--- src/rtl/imm_extend_unit.sv ---
// Pipelined immediate generator: SEXT / ZEXT / SEXT_SHL / two-beat CONCAT with valid/ready on both sides.
// Optional macro IMM_EXTEND_SKID_EN adds a one-entry skid register so in_ready is registered.
module imm_extend_unit #(
  parameter int IN_W  = 8,
  parameter int OUT_W = 16,
  parameter int SHL   = 1
) (
  input  logic             clk,
  input  logic             rst_n,
  input  logic             in_valid,
  output logic             in_ready,
  input  logic [IN_W-1:0]  in_data,
  input  logic [1:0]       in_mode,
  input  logic             flush,
  output logic             out_valid,
  input  logic             out_ready,
  output logic [OUT_W-1:0] out_data,
  output logic             out_hi_pending
);

  localparam logic [1:0] MODE_SEXT     = 2'b00;
  localparam logic [1:0] MODE_ZEXT     = 2'b01;
  localparam logic [1:0] MODE_SEXT_SHL = 2'b10;
  localparam logic [1:0] MODE_CONCAT   = 2'b11;

  typedef enum logic {IDLE = 1'b0, HI_HELD = 1'b1} state_t;

  function automatic logic [OUT_W-1:0] sext_f(input logic [IN_W-1:0] d);
    return {{(OUT_W-IN_W){d[IN_W-1]}}, d};
  endfunction

  function automatic logic [OUT_W-1:0] zext_f(input logic [IN_W-1:0] d);
    return {{(OUT_W-IN_W){1'b0}}, d};
  endfunction

  function automatic logic [OUT_W-1:0] concat_f(input logic [IN_W-1:0] hi, input logic [IN_W-1:0] lo);
    logic [OUT_W+IN_W-1:0] wide;
    wide = ({{OUT_W{1'b0}}, hi} << IN_W) | {{OUT_W{1'b0}}, lo};
    return wide[OUT_W-1:0];
  endfunction

  state_t             state_r;
  state_t             state_nxt_s;
  logic [IN_W-1:0]    hi_r;
  logic               out_valid_r;
  logic [OUT_W-1:0]   out_data_r;
  logic [OUT_W-1:0]   result_s;
  logic               accept_s;
  logic               consume_s;
  logic               produce_s;
  logic               in_ready_s;

  assign accept_s  = in_valid && in_ready_s;
  assign consume_s = out_valid_r && out_ready;
  // An upper CONCAT beat in IDLE is absorbed by the FSM and produces nothing.
  assign produce_s = accept_s && ((state_r == HI_HELD) || (in_mode != MODE_CONCAT));

  // Result datapath for the beat currently on the input.
  always_comb begin
    result_s = sext_f(in_data);
    if (state_r == HI_HELD) begin
      result_s = concat_f(hi_r, in_data);
    end else begin
      case (in_mode)
        MODE_SEXT:     result_s = sext_f(in_data);
        MODE_ZEXT:     result_s = zext_f(in_data);
        MODE_SEXT_SHL: result_s = sext_f(in_data) << SHL;
        default:       result_s = sext_f(in_data);
      endcase
    end
  end

  // FSM state register.
  always_ff @(posedge clk or negedge rst_n) begin
    if (!rst_n) begin
      state_r <= IDLE;
    end else begin
      state_r <= state_nxt_s;
    end
  end

  // FSM next-state logic.
  always_comb begin
    state_nxt_s = state_r;
    if (flush) begin
      state_nxt_s = IDLE;
    end else if (accept_s) begin
      case (state_r)
        IDLE:    state_nxt_s = (in_mode == MODE_CONCAT) ? HI_HELD : IDLE;
        HI_HELD: state_nxt_s = IDLE;
        default: state_nxt_s = IDLE;
      endcase
    end else begin
      state_nxt_s = state_r;
    end
  end

  // FSM output decode.
  always_comb begin
    out_hi_pending = 1'b0;
    if (state_r == HI_HELD) begin
      out_hi_pending = 1'b1;
    end else begin
      out_hi_pending = 1'b0;
    end
  end

  // Upper CONCAT half capture.
  always_ff @(posedge clk or negedge rst_n) begin
    if (!rst_n) begin
      hi_r <= {IN_W{1'b0}};
    end else if (!flush && accept_s && (state_r == IDLE) && (in_mode == MODE_CONCAT)) begin
      hi_r <= in_data;
    end else begin
      hi_r <= hi_r;
    end
  end

`ifdef IMM_EXTEND_SKID_EN
  logic             skid_valid_r;
  logic [OUT_W-1:0] skid_data_r;

  // in_ready comes straight from the skid flop, so out_ready never reaches it combinationally.
  assign in_ready_s = !skid_valid_r;

  // Output register plus skid entry; a result accepted during a stall parks in the skid.
  always_ff @(posedge clk or negedge rst_n) begin
    if (!rst_n) begin
      out_valid_r  <= 1'b0;
      out_data_r   <= {OUT_W{1'b0}};
      skid_valid_r <= 1'b0;
      skid_data_r  <= {OUT_W{1'b0}};
    end else if (flush) begin
      out_valid_r  <= 1'b0;
      skid_valid_r <= 1'b0;
    end else if (produce_s && (!out_valid_r || consume_s)) begin
      out_valid_r <= 1'b1;
      out_data_r  <= result_s;
    end else if (produce_s) begin
      skid_valid_r <= 1'b1;
      skid_data_r  <= result_s;
    end else if (consume_s && skid_valid_r) begin
      out_data_r   <= skid_data_r;
      skid_valid_r <= 1'b0;
    end else if (consume_s) begin
      out_valid_r <= 1'b0;
    end else begin
      out_valid_r <= out_valid_r;
    end
  end
`else
  assign in_ready_s = !out_valid_r || out_ready;

  // Single output register; a new result may replace the one consumed this cycle.
  always_ff @(posedge clk or negedge rst_n) begin
    if (!rst_n) begin
      out_valid_r <= 1'b0;
      out_data_r  <= {OUT_W{1'b0}};
    end else if (flush) begin
      out_valid_r <= 1'b0;
    end else if (produce_s) begin
      out_valid_r <= 1'b1;
      out_data_r  <= result_s;
    end else if (consume_s) begin
      out_valid_r <= 1'b0;
    end else begin
      out_valid_r <= out_valid_r;
    end
  end
`endif

  assign in_ready  = in_ready_s;
  assign out_valid = out_valid_r;
  assign out_data  = out_data_r;

endmodule

--- config.mk ---
export PLATFORM = asap7
export DESIGN_NAME = imm_extend_unit
export DESIGN_NICKNAME = d
export VERILOG_FILES = /design/src/rtl/imm_extend_unit.sv
export SDC_FILE = /design/constraint.sdc
export NUM_CORES = 1
export LEC_CHECK = 0
export BUFFER_PORTS_ARGS = -buffer_cell BUFx2_ASAP7_75t_R
export CAP_MARGIN = 15
export CORE_MARGIN = 1
export CORE_UTILIZATION = 60
export CORNER = TC
export CTS_CLUSTER_SIZE = 25
export DETAILED_ROUTE_END_ITERATION = 10
export PLACE_DENSITY_LB_ADDON = 0.3
export RECOVER_POWER = 25
export SLEW_MARGIN = 20
export SYNTH_ARGS = -nofsm -noshare
export SYNTH_HDL_FRONTEND = slang
export SYNTH_SLANG_ARGS = --single-unit
--- constraint.sdc ---
# times in ps, capacitances in fF
create_clock -name clk -period 328 [get_ports clk]
set_input_delay 49.2 -clock clk [delete_from_list [all_inputs] [get_ports clk]]
set_output_delay 49.2 -clock clk [all_outputs]
set_load 0.5 [all_outputs]
==> summary.log, run 1 <==
[sta] setup repair after global routing missed its margin false
[power_and_ir_drop] worst IR drop on VDD 3650 uV
[cts] clock transition time at the flip-flop clock pins of the worst setup and hold paths 42 ps
[setup_path] type of destination of the critical path output pin
[setup_path] R2R Path End out_data[5]
[cts] Resize count post-CTS 0
[detailed_routing] iteration-0 DRC count of the detailed router 32
[logic_synthesis] cell type contributing the most total cell area after synthesis DFFASRHQNx1
[logic_synthesis] count of different cell masters after synthesis 25
[logic_synthesis] number of register bits inferred by synthesis 26
[cts] depth of the CTS H-tree 1
[logic_synthesis] top cells by instance count after synthesis INVx1 (28), DFFASRHQNx1 (26), OR4x1 (12)
[cts] TritonCTS clock tree built
[logic_synthesis] main flop type after synthesis DFFASRHQNx1
[sta] count of endpoints failing hold in the final timing report 0
[logic_synthesis] biggest area contributors in the synthesized netlist DFFASRHQNx1 (44%), AO31x2 (8.3%), OA31x2 (7.8%)
[floorplan] Die Height 8.12 um
[logic_synthesis] synthesized area 22.5 um2
[flow_run] number of max-cap violations 0
[sta] Slew headroom 64.5%
[place] port bufs 33
[place] HPWL after detailed placement 339 um
[setup_path] source of the critical timing path state_r
[floorplan] floorplan die area 66.0 um2
[setup_path] worst reg2reg path depth 3
[setup_path] worst reg2reg startpoint state_r
[setup_path] register-to-register setup slack 75 ps
[floorplan] number of rows in the core area 22
[cells_and_area] number of diodes added for antenna fixing 0
[setup_path] endpoint of the worst setup timing path out_hi_pending
[logic_synthesis] sequential-to-total area share from yosys stat 43.8%
[grt] pin count of the biggest net entering global routing 27
[detailed_routing] count of TritonRoute iterations in the first routing pass 3
[detailed_routing] DRC violations left 0
[detailed_routing] M3 Routed Length 228 um
[detailed_routing] number of nets still failing antenna checks after routing 0
[sta] final critical path time including I/O delays and setup 277 ps
[cells_and_area] fraction of final layout cells with drive strength greater than 1 41.2%
[grt] wire length of the first global-routing pass 743 um
[sta] Max Clock Skew 4.42 ps
[detailed_routing] detailed-routing wirelength on M2 150 um
[cells_and_area] net total in the final layout 215
[sta] maximum achievable frequency 3.60 GHz
[floorplan] area of the core 35.9 um2
[floorplan] starting utilization of the core area 62.6%
[floorplan] count of boundary I/O pins 34
[cts] clock latency at the later pin of the worst-skew pair 50 ps
[run_status] status finished, final reports clean
[floorplan] die width 8.12 um
[cells_and_area] layout overhead on the synthesized area 19.2%
[setup_path] Arr. time, crit path 228 ps
[grt] GRT Resource Usage Total 8.70%
[sta] slew at the pin with the worst max-slew slack 114 ps
[cts] hold-fix buffer count after cts 0
[cts] Setup Buffers After CTS 0
[setup_path] maximum fanout along the worst path 10
[worst_hold_path] Hold/Removal Path Class in -> async
[logic_synthesis] area share of the leading cell type in the synthesized netlist 43.8%
[sta] Post-Route Setup TNS 0 ps
[sta] Slew Viols, Final 0
[logic_synthesis] share of synthesized registers carrying an async set or reset 100%
[sta] number of endpoints failing setup at the final stage 0
[detailed_routing] Max Used Layer M5
[cts] Sink Count 26
[cts] clock root buffer BUFx2
[place] placed cell area 26.4 um2
[grt] via count of the first global-routing pass 1,611
[cells_and_area] Post-Layout Inst Area 26.8 um2
[detailed_routing] total M4 wirelength after detailed routing 51 um
[cts] Clock Tree Buf Depth 2
[detailed_routing] drt total wl 447 um
[cts] number of buffers added by the clock tree synthesis step 3
[setup_path] critical path class reg -> out
[power_and_ir_drop] Pwr per Cell Area 9210 nW/um2
[setup_path] startpoint type of the worst setup path flop
[detailed_routing] routed length per instance 1.84 um
[sta] share of the clock period used by the worst path after layout 84.6%
[logic_synthesis] Yosys warning total 1
[logic_synthesis] most frequently used cell type in the post-synthesis netlist INVx1
[power_and_ir_drop] leakage power total 15.9 nW
[detailed_routing] total vias in the final route 1,630
[power_and_ir_drop] Final Power 0.000247 W
[setup_path] Critical Path RT 279 ps
[logic_synthesis] syn avg cell area 0.154 um2
[place] GP Congestion 0.501
[grt] total overflow reported by the global router 0
[detailed_routing] post-detailed-route via-to-cell ratio 6.71
[logic_synthesis] synthesized instance count 146
[power by group]
| group | internal, W | leakage [nW] | switching, W |
|---|---|---|---|
| combinational | 0.0000434 | 10.7 | 0.0000391 |
| sequential | 0.000108 | 4.75 | 0.00000952 |
| clock | 0.0000197 | 0.443 | 0.0000275 |
| total | 0.000171 | 15.9 | 0.0000761 |
[layout make-up]
type                            instances  area (um2)
Timing Repair Buffer                   36        2.67
Tap cell                               44        1.28
Tie cell                               26        1.14
Sequential cell                        26        9.86
Inverter                               28        1.22
Clock buffer                            4       0.394
Fill cell                             188        9.11
Multi-Input combinational cell         79        10.2
[routing by layer]
| layer | global-route usage (%) | vias up |
|---|---|---|
| M1 | - | 594 |
| M3 | 18.5 | 131 |
| M7 | 0 | - |
| M6 | 0 | 0 |
| M5 | 2.95 | 0 |
| M2 | 18.4 | 885 |
| M4 | 2.50 | 20 |
[logic make-up after synthesis]
| group | count (synthesis) | share of synthesized area, % |
|---|---|---|
| AND/OR/NAND/NOR | 42 | 19.4 |
| buffers and inverters | 40 | 10.4 |
| AO/OA/AOI/OAI | 37 | 26.2 |
| flip-flops | 26 | 43.8 |
| other | 1 | 0.194 |
[worst min-delay path by stage]
stage                           start      endpoint  slack, ps  cells past startpoint
after global routing            rst_n   out_data[6]         10                      1
after CTS                       rst_n   out_data[7]         10                      1
after floorplan                 rst_n       hi_r[0]         28                      0
after detailed placement  out_data[0]   out_data[0]         71                      2
final                           rst_n  out_data[14]          9                      1
after global placement          rst_n   out_data[0]         71                      1
[worst max-delay path, cell delays in order (launching register included)]
cell and delay (ps):
DFFASRHQNx1 92, BUFx3 43, INVx1 19, BUFx2 21
[cell usage in the layout, fill, tap and decap left out, drive strengths merged, types with 3 or more instances in the layout]
| cell type | Yosys | routed |
|---|---|---|
| OR4 | 15 | 15 |
| DFFASRHQN | 26 | 26 |
| OA21 | 10 | 10 |
| BUF | 12 | 40 |
| OA31 | 8 | 8 |
| INV | 28 | 28 |
| OR5 | 7 | 7 |
| NOR2 | 8 | 8 |
| AND2 | 3 | 3 |
| OA211 | 8 | 8 |
| AND3 | 3 | 3 |
| AO31 | 8 | 8 |
| TIEHI | 1 | 26 |
[state kept, by name, indices dropped and copies added, names as in the netlist]
signal / count
out_data: 16
out_valid: 1
hi_r: 8
state_r: 1
[stage by stage]
| stage | hold slack (ps) | utilization [%] | setup slack (ps) | std cells |
|---|---|---|---|---|
| final | 8.52 | 74.6 | 50.6 | 243 |
| after global routing | 9.69 | 74.6 | 43.5 | 243 |
| after CTS | 9.97 | 74.6 | 52.2 | 243 |
| after detailed placement | 71.5 | 73.5 | 78.0 | 239 |
| after global placement | 71.2 | 73.5 | 83.4 | 239 |
| after floorplan | 28.0 | - | 107 | 171 |
Note: power is estimated with default switching activity, not from simulation.
==> run 2, diff against run 1 <==
- CORE_UTILIZATION: 60 -> 55
- clock period: 328 -> 285 ps (I/O delays scaled with it)
==> summary.log, run 2 (synthesized netlist as in run 1, its figures left out) <==
[run_status] status finished, final reports clean
[detailed_routing] count of TritonRoute iterations in the first routing pass 2
[cts] clock transition time at the flip-flop clock pins of the worst setup and hold paths 42 ps
[sta] Slew headroom 64.8%
[cells_and_area] commonest cells after routing, fill and taps aside BUFx2 (36), INVx1 (28), DFFASRHQNx1 (26), TIEHIx1 (26), OR4x1 (12)
[floorplan] die width 8.40 um
[sta] maximum achievable frequency 3.75 GHz
[place] port bufs 33
[setup_path] Arr. time, crit path 224 ps
[place] number of cells after detailed placement 243
[cts] depth of the CTS H-tree 1
[floorplan] count of boundary I/O pins 34
[detailed_routing] DRC violations left 0
[cts] clock root buffer BUFx2
[sta] Slew Viols, Final 0
[sta] slew at the pin with the worst max-slew slack 113 ps
[setup_path] worst reg2reg path depth 3
[grt] Global Route M3 Usage 16.4%
[detailed_routing] number of nets still failing antenna checks after routing 0
[detailed_routing] detailed-routing wirelength on M2 154 um
[setup_path] startpoint type of the worst setup path flop
[detailed_routing] post-detailed-route via-to-cell ratio 6.43
[setup_path] R2R Path End out_data[13]
[power_and_ir_drop] leakage power total 15.9 nW
[setup_path] register-to-register setup slack 39 ps
[detailed_routing] drt total wl 425 um
[cts] TritonCTS clock tree built
[setup_path] Critical Path Max Stage Delay 92 ps
[sta] worst setup margin 18.3 ps
[cells_and_area] most common cell after layout, fill and taps aside BUFx2
[detailed_routing] total vias in the final route 1,582
[detailed_routing] total M4 wirelength after detailed routing 40 um
[cts] Setup Buffers After CTS 0
[power_and_ir_drop] Pwr per Cell Area 10,100 nW/um2
[sta] final critical path time including I/O delays and setup 267 ps
[floorplan] number of rows in the core area 23
[place] worst setup slack before clock tree synthesis 45.0 ps
[setup_path] endpoint of the worst setup timing path out_hi_pending
[setup_path] worst reg2reg startpoint state_r
[detailed_routing] routed length per instance 1.73 um
[grt] GR peak layer M2
[cts] Sink Count 26
[detailed_routing] iteration-0 DRC count of the detailed router 23
[grt] M2 Track Usage GR 17.0%
[place] HPWL after detailed placement 324 um
[cells_and_area] post-route insts no fill 246
[cts] Clock Tree Buf Depth 2
[sta] number of endpoints failing setup at the final stage 0
[setup_path] critical path depth in cells 3
[detailed_routing] M3 Routed Length 211 um
[cts] clock latency at the later pin of the worst-skew pair 50 ps
[power_and_ir_drop] Final Power 0.000271 W
[cells_and_area] Largest register FFs 16
[grt] M4 Track Usage GR 2.64%
[sta] Post-Route Setup TNS 0 ps
[setup_path] source of the critical timing path state_r
[cts] Resize count post-CTS 0
[sta] count of endpoints failing hold in the final timing report 0
[setup_path] type of destination of the critical path output pin
[cells_and_area] layout overhead on the synthesized area 19.4%
[cells_and_area] number of diodes added for antenna fixing 0
[setup_path] Critical Path RT 242 ps
[setup_path] CP Cell Sequence BUFx3 -> INVx1 -> BUFx2
[cts] hold-fix buffer count after cts 0
[sta] share of the clock period used by the worst path after layout 93.6%
[floorplan] Die Height 8.40 um
[floorplan] area of the core 39.2 um2
[cells_and_area] fraction of final layout cells with drive strength greater than 1 41.5%
[sta] setup repair after global routing missed its margin false
[grt] total overflow reported by the global router 0
[setup_path] crit-path leading delay family flip-flops
[worst_hold_path] Hold/Removal Path Class in -> async
[floorplan] starting utilization of the core area 57.3%
[setup_path] sum of buffers and inverters on the critical path 3
[grt] via count of the first global-routing pass 1,578
[sta] Max Clock Skew 5.03 ps
[cells_and_area] net total in the final layout 217
[flow_run] number of max-cap violations 0
[setup_path] Max stage delay cell, worst path DFFASRHQNx1
[grt] wire length of the first global-routing pass 713 um
[setup_path] critical path class reg -> out
[setup_path] maximum fanout along the worst path 10
[grt] GRT Resource Usage Total 7.95%
[cts] number of buffers added by the clock tree synthesis step 3
[grt] pin count of the biggest net entering global routing 27
[floorplan] floorplan die area 70.5 um2
[power_and_ir_drop] worst IR drop on VDD 3560 uV
[place] GP Congestion 0.502
[cells_and_area] Fillers 199
run 2: stage by stage:
step                util [%]  hold slack, ps  instance area (um2)
floorplan                  -            21.6                 23.6
global placement        67.9            64.2                 26.7
detailed placement      67.9            64.7                 26.7
CTS                     68.5            2.73                 26.9
global route            68.5            3.95                 26.9
finish                  68.5            1.71                 26.9
run 2: power by group:
group          internal [W]  switching (W)
Sequential         0.000124      0.0000108
Clock             0.0000111      0.0000308
Combinational     0.0000504      0.0000440
run 2: layout make-up:
class                      instances  area, um2  area share (%)
tie                               26       1.14            4.23
clock buffer                       3      0.219           0.814
multi-input combinational         79       10.2            38.1
inverter                          28       1.22            4.56
tap                               46       1.34            4.99
timing repair buffer              38       2.84            10.6
sequential                        26       9.86            36.7
run 2: worst min-delay path by stage:
| stage | startpoint | slack [ps] | endpoint |
|---|---|---|---|
| 2_1_floorplan | rst_n | 22 | hi_r[0] |
| 3_3_place_gp | rst_n | 64 | out_data[9] |
| 3_5_place_dp | rst_n | 65 | out_data[9] |
| 4_1_cts | rst_n | 3 | out_data[9] |
| 5_1_grt | rst_n | 4 | out_data[9] |
| 6_report | rst_n | 2 | out_data[9] |
run 2: worst reg2reg max path, stage delays in order, from the launching register on:
cell,delay (ps)
DFFASRHQNx1,90
AND3x1,42
OR3x1,50
OA31x2,48
run 2: per-layer routing:
metal	up-vias	part of all wire, %
M1	597	-
M2	874	36
M3	94	50
M4	17	9.4
M5	0	4.5
M6	0	0
M7	-	0
==> run 3, diff against run 2 <==
- CORE_UTILIZATION: 55 -> 60
- clock period: 285 -> 324 ps (I/O delays scaled with it)
==> summary.log, run 3 (synthesized netlist as in run 1, its figures left out) <==
[run_status] status finished, final reports clean
[place] number of cells after detailed placement 239
[setup_path] CP Cell Sequence BUFx3 -> INVx1 -> BUFx2
[setup_path] type of destination of the critical path output pin
[sta] Slew Viols, Final 0
[power_and_ir_drop] proportion of total power due to net switching 30.6%
[grt] GRT Resource Usage Total 8.44%
[power_and_ir_drop] Psw 0.0000763 W
[setup_path] Critical Path RT 275 ps
[cts] depth of the CTS H-tree 1
[setup_path] Arr. time, crit path 228 ps
[setup_path] Max stage delay cell, worst path DFFASRHQNx1
[place] GP Congestion 0.511
[floorplan] number of rows in the core area 22
[power_and_ir_drop] leakage power total 15.9 nW
[sta] Max Clock Skew 5.03 ps
[floorplan] Die Height 8.12 um
[grt] pin count of the biggest net entering global routing 27
[sta] count of endpoints failing hold in the final timing report 0
[place] HPWL after detailed placement 339 um
[power_and_ir_drop] relative contribution of sequential cells to total power 47.8%
[cells_and_area] Largest register FFs 16
[place] port bufs 33
[cts] hold-fix buffer count after cts 0
[setup_path] R2R Path End out_data[5]
[floorplan] starting utilization of the core area 62.6%
[cells_and_area] fraction of final layout cells with drive strength greater than 1 41.2%
[power_and_ir_drop] Pwr per Cell Area 9290 nW/um2
[floorplan] area of the core 35.9 um2
[sta] Post-Route Setup TNS 0 ps
[cells_and_area] number of diodes added for antenna fixing 0
[grt] wire length of the first global-routing pass 729 um
[detailed_routing] routed length per instance 1.83 um
[sta] slew at the pin with the worst max-slew slack 112 ps
[detailed_routing] iteration-0 DRC count of the detailed router 60
[sta] setup repair after global routing missed its margin false
[detailed_routing] total M4 wirelength after detailed routing 52 um
[grt] via count of the first global-routing pass 1,554
[floorplan] die width 8.12 um
[setup_path] Critical Path Max Stage Delay 93 ps
[detailed_routing] total vias in the final route 1,658
[detailed_routing] detailed-routing wirelength on M2 149 um
[detailed_routing] drt total wl 445 um
[power_and_ir_drop] clock share of power 18.9%
[sta] share of the clock period used by the worst path after layout 85.5%
[grt] total overflow reported by the global router 0
[setup_path] register-to-register setup slack 62 ps
[cts] Resize count post-CTS 0
[power_and_ir_drop] combinational fraction of design power 33.3%
[cts] clock transition time at the flip-flop clock pins of the worst setup and hold paths 42 ps
[sta] final critical path time including I/O delays and setup 277 ps
[cts] Setup Buffers After CTS 0
[power_and_ir_drop] Final Power 0.000249 W
[detailed_routing] number of nets still failing antenna checks after routing 0
[cells_and_area] post-route insts no fill 243
[setup_path] worst reg2reg startpoint state_r
[cts] number of buffers added by the clock tree synthesis step 3
[setup_path] worst reg2reg path depth 3
[detailed_routing] M3 Routed Length 226 um
[cts] Clock Tree Buf Depth 2
[floorplan] floorplan die area 66.0 um2
[cells_and_area] commonest cells after routing, fill and taps aside BUFx2 (36), INVx1 (28), DFFASRHQNx1 (26), TIEHIx1 (26), OR4x1 (12)
[sta] number of endpoints failing setup at the final stage 0
[cells_and_area] net total in the final layout 215
[cells_and_area] end-of-flow core utilization 74.6%
[detailed_routing] post-detailed-route via-to-cell ratio 6.82
[setup_path] startpoint type of the worst setup path flop
[cts] clock latency at the later pin of the worst-skew pair 50 ps
[sta] Fin Hold WS 7.88 ps
[worst_hold_path] Hold/Removal Path Class in -> async
[flow_run] number of max-cap violations 0
[floorplan] count of boundary I/O pins 34
[cts] clock root buffer BUFx2
[cts] Sink Count 26
[detailed_routing] count of TritonRoute iterations in the first routing pass 2
[cts] TritonCTS clock tree built
[cells_and_area] layout overhead on the synthesized area 19.2%
[sta] Slew headroom 65.1%
[cells_and_area] most common cell after layout, fill and taps aside BUFx2
[detailed_routing] DRC violations left 0
[setup_path] critical path class reg -> out
[setup_path] maximum fanout along the worst path 10
[power_and_ir_drop] cell internal power dissipation 0.000173 W
[sta] maximum achievable frequency 3.61 GHz
[power_and_ir_drop] worst IR drop on VDD 3280 uV
run 3: cell types whose count changed in the layout (fill, tap and decap cells not counted):
cell | before | now
BUFx8 | 0 | 1
BUFx3 | 5 | 3
run 3: metrics by stage:
step	setup slack [ps]	area, um2
floorplan	103	23.6
global placement	79.3	26.4
detailed placement	70.2	26.4
CTS	47.7	26.8
global route	41.0	26.8
finish	47.0	26.8
run 3: critical path, delay by kind of cell (launching register included):
kind	cells	cell delay (ps)
flops	1	93
buf+inv	3	84
run 3: how the worst max path moves through the flow:
stage          startpoint  slack (ps)              to  depth (start not counted)
2_1_floorplan     state_r         103    out_data[10]                          4
3_3_place_gp      state_r          79     out_data[3]                          3
3_5_place_dp      state_r          70     out_data[5]                          3
4_1_cts           state_r          48  out_hi_pending                          3
5_1_grt           state_r          41  out_hi_pending                          3
6_report          state_r          47  out_hi_pending                          3
run 3: per-layer routing:
layer	GRT usage, %	vias to the layer above	share of wire (%)
M1	-	594	-
M2	17.8	898	33
M3	18.3	146	51
M4	2.31	20	12
M5	2.62	0	3.6
M6	0	0	0
M7	0	-	0
run 3: layout make-up:
cell class                 count  area (um2)
multi-input combinational     79        10.2
sequential                    26        9.86
fill                         178        9.11
timing repair buffer          36        2.67
tap                           44        1.28
inverter                      28        1.22
tie                           26        1.14
clock buffer                   4       0.394
run 3: power by group through the flow:
stage	registers, W	logic, W	clock network (W)
final	0.000119	0.0000830	0.0000471
after global routing	0.000120	0.0000871	0.0000496
after CTS	0.000119	0.0000832	0.0000481
after detailed placement	0.000122	0.0000829	0
after global placement	0.000121	0.0000812	0
after floorplan	0.000120	0.0000601	0
